## config.mk

```make
export PLATFORM = asap7
export DESIGN_NAME = hidden_accumulator
export DESIGN_NICKNAME = d
export VERILOG_FILES = /design/src/rtl/hidden_accumulator.sv
export SDC_FILE = /design/constraint.sdc
export NUM_CORES = 1
export LEC_CHECK = 0
export BUFFER_PORTS_ARGS = -buffer_cell BUFx2_ASAP7_75t_R
export CORE_MARGIN = 1
export CORE_UTILIZATION = 43
export CORNER = TC
export CTS_BUF_LIST = BUFx2_ASAP7_75t_R
export DETAILED_ROUTE_END_ITERATION = 12
export PLACE_DENSITY = 0.66
export SYNTH_ARGS = -nofsm -noshare
export SYNTH_HDL_FRONTEND = slang
export SYNTH_SLANG_ARGS = --single-unit
```

## constraint.sdc

```tcl
# times in ps, capacitances in fF
create_clock -name clk -period 580 [get_ports clk]
set_input_delay 87 -clock clk [delete_from_list [all_inputs] [get_ports clk]]
set_output_delay 87 -clock clk [all_outputs]
set_load 3 [all_outputs]
```

## src/rtl/hidden_accumulator.sv

```systemverilog
// rtl/hidden_accumulator.sv - RBM hidden-unit pre-activation: bias + sum(v_i*w_i), Q8.8, saturated
module hidden_accumulator #(
  parameter int INPUT_BITLENGTH = 16,
  parameter int N_VISIBLE       = 8,
  parameter int GUARD_BITS      = 4
) (
  input  logic                       clk,
  input  logic                       rst_n,
  input  logic                       start,
  input  logic [INPUT_BITLENGTH-1:0] bias,
  input  logic                       in_valid,
  output logic                       in_ready,
  input  logic                       v,
  input  logic [INPUT_BITLENGTH-1:0] w,
  output logic                       out_valid,
  input  logic                       out_ready,
  output logic [INPUT_BITLENGTH-1:0] sum,
  output logic                       busy
);

  localparam int ACC_W = INPUT_BITLENGTH + GUARD_BITS;
  localparam int CNT_W = (N_VISIBLE > 1) ? $clog2(N_VISIBLE) : 1;
  localparam logic [CNT_W-1:0] LAST_CNT = CNT_W'(N_VISIBLE - 1);

  // Symmetric clamp range: the most negative code is excluded so sigmoid can negate safely.
  localparam logic signed [ACC_W-1:0] SAT_MAX =
    {{(GUARD_BITS+1){1'b0}}, {(INPUT_BITLENGTH-1){1'b1}}};
  localparam logic signed [ACC_W-1:0] SAT_MIN = -SAT_MAX;

  typedef enum logic [1:0] {
    S_IDLE,
    S_ACCUM,
    S_DONE
  } state_t;

  state_t                     state_q, state_d;
  logic signed [ACC_W-1:0]    acc_q, acc_d;
  logic signed [ACC_W-1:0]    bias_ext, w_ext, acc_next;
  logic [CNT_W-1:0]           count_q, count_d;
  logic [INPUT_BITLENGTH-1:0] sum_q, sum_d, sat_val;

  assign bias_ext = {{GUARD_BITS{bias[INPUT_BITLENGTH-1]}}, bias};
  assign w_ext    = v ? {{GUARD_BITS{w[INPUT_BITLENGTH-1]}}, w} : '0;
  assign acc_next = acc_q + w_ext;

  always_comb begin
    sat_val = acc_next[INPUT_BITLENGTH-1:0];
    if (acc_next > SAT_MAX) begin
      sat_val = {1'b0, {(INPUT_BITLENGTH-1){1'b1}}};
    end else if (acc_next < SAT_MIN) begin
      sat_val = {1'b1, {(INPUT_BITLENGTH-2){1'b0}}, 1'b1};
    end
  end

  always_ff @(posedge clk) begin
    if (!rst_n) begin
      state_q <= S_IDLE;
      acc_q   <= '0;
      count_q <= '0;
      sum_q   <= '0;
    end else begin
      state_q <= state_d;
      acc_q   <= acc_d;
      count_q <= count_d;
      sum_q   <= sum_d;
    end
  end

  always_comb begin
    state_d   = state_q;
    acc_d     = acc_q;
    count_d   = count_q;
    sum_d     = sum_q;
    in_ready  = 1'b0;
    out_valid = 1'b0;
    case (state_q)
      S_IDLE: begin
        if (start) begin
          acc_d   = bias_ext;
          count_d = '0;
          state_d = S_ACCUM;
        end
      end
      S_ACCUM: begin
        in_ready = 1'b1;
        if (in_valid) begin
          acc_d   = acc_next;
          count_d = count_q + CNT_W'(1);
          if (count_q == LAST_CNT) begin
            sum_d   = sat_val;
            state_d = S_DONE;
          end
        end
      end
      S_DONE: begin
        out_valid = 1'b1;
        // start in this cycle is deliberately dropped; only IDLE accepts it.
        if (out_ready) begin
          state_d = S_IDLE;
        end
      end
      default: state_d = S_IDLE;
    endcase
  end

  assign sum  = sum_q;
  assign busy = (state_q != S_IDLE);

endmodule

```

==> flow_metrics.py, run 1 <==
metrics = {
    "logic_synthesis": {
        "synth_largest_area_cell": "DFFHQNx1",
        "synthesis.nets": 600,
        "synth-async-reset-ratio_pct": 0,
        "synth_largest_type_area_fraction_pct": 18.2,
        "syn_area_per_cell_um2": 0.117,
        "synth_ff_type": "DFFHQNx1",
        "yosys.cell_types.count": 41,
        "synth_area_leaders": "DFFHQNx1 18%, AND2x2 8.7%, XNOR2x2 8.1%",
        "ys.warnings.count": 1,
        "synth_area_um2": 65.7,
        "portion_of_the_post_synthesis_area_used_by_sequential_elements_pct": 18.2,
        "yosys_register_bits": 41,
        "synth_cells": 561,
    },
    "final_layout": {
        "areaGrowthSynthToFinish_pct": 5.66,
        "mostFrequentLayoutCells": "65 x AND2x2, 61 x BUFx2, 52 x INVx1, 41 x DFFHQNx1, 35 x AO21x1",
        "multi_input_area_um2": 47.0,
        "layout-drive-gt1-share_pct": 43.3,
        "final_net_count": 622,
        "antenna_cells": 0,
        "filler_cell_count": 776,
        "layout.area.seq_um2": 12.0,
        "final_common_cell": "AND2x2",
    },
    "timing": {
        "final_min_period_over_clock_period_pct": 87.0,
        "setup_violations_final": 0,
        "hold_ws_ps": 44.2,
        "max_freq_mhz": 1980,
        "slew_headroom_pct": 45.8,
        "grt_setup_unrepaired": "false",
        "final_max_slew_viol_count": 0,
        "max_slew.worst_pin.slew_ps": 173,
        "hold_viol": 0,
        "final.setup_skew_ps": 7.89,
        "fin_setup_tns_ps": 0,
        "final.min_clock_period_ps": 504,
    },
    "placed_design": {
        "buffer_ports.inserted": 56,
        "routabilityCongestion": 0.602,
        "place_hpwl_um": 1140,
    },
    "floorplan": {
        "start_util_pct": 43.9,
        "die_area_um2": 206,
        "floorplan.die.width_um": 14.4,
        "count_of_standard_cell_rows": 45,
        "core_area_um2": 150,
        "io_pins": 57,
        "chipHeight_um": 14.4,
    },
    "cts": {
        "postCtsSetupRepairBufs": 0,
        "clk_pin_slew_ps": 44,
        "clock_tree_from_tritoncts": "done",
        "cts-hold-fix-buffers": 0,
        "cts_root_buffer": "BUFx2",
        "clock_sink_count": 41,
        "numCtsBuffers": 5,
        "worstSkewPairLatency_ps": 62,
        "cts_buffer_depth": 2,
        "cts.htree.levels": 2,
        "resize_count_post_cts": 0,
    },
    "worst_setup_path": {
        "crit_path_max_incr_delay_ps": 54,
        "rr_endpoint": "sum[3]$_SDFFE_PN0P_",
        "crit_type": "in -> reg",
        "critPathArrivalTime_ps": 567,
        "timing.critical_path.required_ps": 643,
        "reg2reg_depth": 12,
        "critical_path.reg2reg.startpoint": "acc_q[0]$_SDFFE_PN0P_",
        "timing.critical_path.slowest_stage_cell": "NAND2x1",
        "cp_startpoint_kind": "input pin",
        "critical_path_cell_sequence": "BUFx2, BUFx6f, NAND2x1, XNOR2x2, OR4x1, OA21x2, OA211x2, OR4x1, OR5x1, AO21x1, OA211x2",
        "worstPathMaxFanout": 72,
        "register_to_register_setup_slack_ps": 81,
        "category_of_the_worst_setup_path_capture_point": "register",
    },
    "detailed_routing": {
        "drt_first_pass_iters": 4,
        "drc": 0,
        "drt_wl_total_um": 1470,
        "avgViaCountPerCell": 7.81,
        "drt_iter0_drc": 138,
        "drt-wirelength-per-cell_um": 2.18,
        "dr_total_vias": 5262,
        "final_antenna_net_count": 0,
    },
    "worst_hold_path": {
        "min_delay_worst_endpoint": "state_q[1]$_SDFFE_PN0P_",
        "worstHoldPathCells": 3,
        "startpoint_of_the_most_critical_hold_path": "out_ready",
        "hold_removal_path_class": "in -> reg",
    },
    "global_routing": {
        "overflow": 0,
        "grt_pass1_vias": 4657,
        "grt_first_pass_wirelength_um": 2310,
        "grt.total_usage_pct": 8.58,
        "grt_max_degree": 73,
    },
    "power": {
        "cellPowerDensity_nw_per_um2": 3690,
        "report.power.total_mw": 0.256,
        "p_leak_nw": 60.3,
        "vdd_drop_max_uv": 974,
    },
    "status": {
        "run_status": "complete, no violations",
    },
    "flow_run": {
        "cap_violations": 0,
    },
}
cells by family (layout without fill, tap and decap cells):
| family | after synthesis | after routing | synth area share, % |
|---|---|---|---|
| adder cells (fa/ha/maj) | 3 | 3 | 0.710 |
| XOR/XNOR | 45 | 45 | 11.3 |
| buffers and inverters | 101 | 124 | 10.2 |
| AND/OR/NAND/NOR | 185 | 185 | 25.5 |
| AO/OA/AOI/OAI | 186 | 186 | 34.1 |
| flip-flops | 41 | 41 | 18.2 |
worst max-delay path: cells and delay by family:
kind                   cells  cell delay (ps)
AND/OR/NAND/NOR            4              178
AO/OA/AOI/OAI              4              156
buffers and inverters      2               51
XOR/XNOR                   1               45
registers in the layout, summed over array words and instances (netlist names):
signal   flops
state_q      2
acc_q       20
count_q      3
sum         16
cell type report:
type | count | share of cell area [%]
Tap cell | 90 | 3.78
Inverter | 57 | 3.70
Clock inverter | 3 | 0.651
Multi-Input combinational cell | 419 | 67.8
Timing Repair Buffer | 59 | 6.35
Clock buffer | 5 | 0.525
Sequential cell | 41 | 17.2
metal layers:
metal	vias up	routed length (um)	track usage, %
M7	-	0	0
M6	0	0	0
M5	2	48	2.38
M4	48	143	1.92
M3	335	688	16.5
M2	2849	584	20.9
M1	2028	-	-
cells in the mapped netlist (3+ instances only):
library cell / count
AND4x1: 8
INVx2: 5
AND3x1: 31
DFFHQNx1: 41
AOI22x1: 3
XNOR2x1: 12
AO21x1: 35
OA21x2: 26
OAI21x1: 20
OR4x1: 5
AND2x2: 65
INVx1: 52
OR2x2: 10
BUFx2: 25
BUFx6f: 10
OA211x2: 24
AO221x1: 19
OA222x2: 7
OR3x1: 16
AO32x1: 12
BUFx3: 7
AO22x1: 15
NAND2x1: 12
XNOR2x2: 33
AND5x1: 4
OA22x2: 5
NOR2x1: 29
AOI21x1: 8
per-stage QoR:
stage	cell area [um2]	worst slack, ps	cells	util [%]
3_5_place_dp	68.6	17.4	666	45.8
4_1_cts	69.4	85.5	674	46.4
2_1_floorplan	65.8	1.91	561	-
3_3_place_gp	68.6	24.4	666	45.8
6_report	69.4	75.7	674	46.4
5_1_grt	69.4	65.7	674	46.4
worst max-delay path by stage:
stage                                     end  slack, ps  cells past startpoint                  start
after global routing      sum[3]$_SDFFE_PN0P_         66                     12  acc_q[0]$_SDFFE_PN0P_
after global placement    sum[1]$_SDFFE_PN0P_         24                     14                      v
after floorplan           sum[3]$_SDFFE_PN0P_          2                     17                      v
final                     sum[1]$_SDFFE_PN0P_         76                     11                      v
after detailed placement  sum[1]$_SDFFE_PN0P_         17                     14                      v
after CTS                 sum[3]$_SDFFE_PN0P_         85                     12  acc_q[0]$_SDFFE_PN0P_
where the power goes:
| group | internal (mW) | switching, mW | total (mW) |
|---|---|---|---|
| Sequential | 0.0884 | 0.00749 | 0.0959 |
| Clock | 0.0113 | 0.0328 | 0.0441 |
| Combinational | 0.0574 | 0.0582 | 0.116 |
| Total | 0.157 | 0.0985 | 0.256 |
No activity file was read; power rests on OpenSTA's default activity.
==> inputs of run 2 (changes only) <==
BUFFER_PORTS_ARGS = unset   (was -buffer_cell BUFx2_ASAP7_75t_R)
DONT_BUFFER_PORTS = 1   (was unset)
GPL_ROUTABILITY_DRIVEN = 0   (was unset)
PLACE_DENSITY = unset   (was 0.66)
==> run 2 against run 1 <==
Against the previous run: clock power fell by 4.8%; register-to-register slack got worse by 9 ps; core utilization fell by 3.1 points; sequential cell count did not move; clock-buffer cell count did not move; die area did not move; critical path depth rose by 2; hold slack got worse by 17 ps.
==> flow_metrics.py, run 2 (synthesized netlist as in run 1, its figures left out) <==
metrics = {
    "global_routing": {
        "grt_first_pass_wirelength_um": 2290,
        "overflow": 0,
        "grt_max_degree": 76,
        "grt_pass1_vias": 4458,
        "grt.total_usage_pct": 8.63,
    },
    "power": {
        "p_leak_nw": 54.7,
        "clkPwrFrac_pct": 17.5,
        "vdd_drop_max_uv": 941,
        "power.share.switching_pct": 36.5,
        "comb_power_share_pct": 42.4,
        "seqPwrFrac_pct": 40.1,
        "cell_internal_pwr_mw": 0.152,
        "cellPowerDensity_nw_per_um2": 3710,
        "power_switching_mw": 0.0878,
    },
    "detailed_routing": {
        "dr_total_vias": 5002,
        "drt_iter0_drc": 128,
        "final_antenna_net_count": 0,
        "drt-wirelength-per-cell_um": 2.43,
        "avgViaCountPerCell": 8.13,
        "drc": 0,
        "drt_wl_total_um": 1500,
        "drt_first_pass_iters": 4,
    },
    "final_layout": {
        "layout-drive-gt1-share_pct": 37.0,
        "areaGrowthSynthToFinish_pct": -1.42,
        "largest_register_ffs": 20,
        "regMostFlops": "acc_q",
        "layout.area.seq_um2": 12.0,
        "filler_cell_count": 814,
        "multi_input_area_um2": 47.0,
        "final_net_count": 563,
        "final_common_cell": "AND2x2",
        "antenna_cells": 0,
        "mostFrequentLayoutCells": "65 x AND2x2, 52 x INVx1, 41 x DFFHQNx1, 35 x AO21x1, 33 x XNOR2x2",
        "final_core_utilization_pct": 43.3,
    },
    "worst_setup_path": {
        "cp_startpoint_kind": "input pin",
        "timing.critical_path.slowest_stage_cell": "OR5x1",
        "category_of_the_worst_setup_path_capture_point": "register",
        "worst_path_dominant_cell_family": "compound AO/OA/AOI/OAI gates",
        "timing.critical_path.buf_inv": 1,
        "timing.critical_path.required_ps": 639,
        "critPathArrivalTime_ps": 571,
        "worstPathMaxFanout": 75,
        "cpMostUsedCell": "OA211x2",
        "crit_path_max_incr_delay_ps": 52,
        "critical_path_cell_sequence": "INVx1, OR3x1, FAx1, OA211x2, AO21x1, AO22x2, AOI21x1, AO221x1, OA211x2, OR4x1, OR5x1, AO21x1, OA211x2",
        "crit_type": "in -> reg",
    },
    "cts": {
        "worstSkewPairLatency_ps": 60,
        "clock_sink_count": 41,
        "cts-hold-fix-buffers": 0,
        "cts.htree.levels": 2,
        "cts_buffer_depth": 2,
        "clk_pin_slew_ps": 44,
        "cts_root_buffer": "BUFx2",
        "resize_count_post_cts": 0,
        "numCtsBuffers": 5,
        "postCtsSetupRepairBufs": 0,
        "clock_tree_from_tritoncts": "done",
    },
    "placed_design": {
        "buffer_ports.inserted": 0,
        "place_hpwl_um": 1150,
    },
    "floorplan": {
        "start_util_pct": 43.9,
        "chipHeight_um": 14.4,
        "core_area_um2": 150,
        "die_area_um2": 206,
        "io_pins": 57,
        "floorplan.die.width_um": 14.4,
        "count_of_standard_cell_rows": 45,
    },
    "flow_run": {
        "cap_violations": 0,
    },
    "timing": {
        "hold_ws_ps": 27.2,
        "setup_violations_final": 0,
        "final_min_period_over_clock_period_pct": 88.4,
        "max_slew.worst_pin.slew_ps": 118,
        "slew_headroom_pct": 63.0,
        "final.min_clock_period_ps": 513,
        "grt_setup_unrepaired": "false",
        "max_freq_mhz": 1950,
        "fin_setup_tns_ps": 0,
        "final.setup_skew_ps": 7.04,
        "hold_viol": 0,
        "final_max_slew_viol_count": 0,
    },
    "status": {
        "run_status": "complete, no violations",
    },
    "worst_hold_path": {
        "hold_removal_path_class": "in -> reg",
    },
}
## run 2: worst paths after layout
check,start,end,slack [ps],depth (start not counted)
max,v,sum[1]$_SDFFE_PN0P_,67,13
min,rst_n,sum[13]$_SDFFE_PN0P_,27,1
min reg2reg,sum[0]$_SDFFE_PN0P_,sum[0]$_SDFFE_PN0P_,67,2
max reg2reg,acc_q[0]$_SDFFE_PN0P_,sum[1]$_SDFFE_PN0P_,73,12
## run 2: power groups by stage
stage	Clock, mW	Combinational [mW]	Sequential [mW]
floorplan	0	0.105	0.0971
global placement	0	0.101	0.0999
detailed placement	0	0.101	0.100
CTS	0.0432	0.101	0.0962
global route	0.0453	0.106	0.0967
finish	0.0420	0.102	0.0963
## run 2: cell type report
class,instances,area share [%]
multi-input combinational,419,72.6
sequential,41,18.5
tap,90,4.05
inverter,57,3.96
clock buffer,5,0.563
clock inverter,3,0.315
## run 2: layer usage
metal	track usage [%]	wire length [um]
M2	20.8	616
M3	16.4	686
M4	2.25	138
M5	2.56	56
M6	0	0
M7	0	0
## run 2: through the flow
stage	std cells	power, mW	setup slack [ps]	area [um2]
floorplan	561	0.202	1.91	65.8
global placement	607	0.201	29.0	64.2
detailed placement	607	0.201	19.6	64.2
CTS	615	0.241	73.3	64.7
global route	615	0.248	61.8	64.7
finish	615	0.240	67.4	64.7
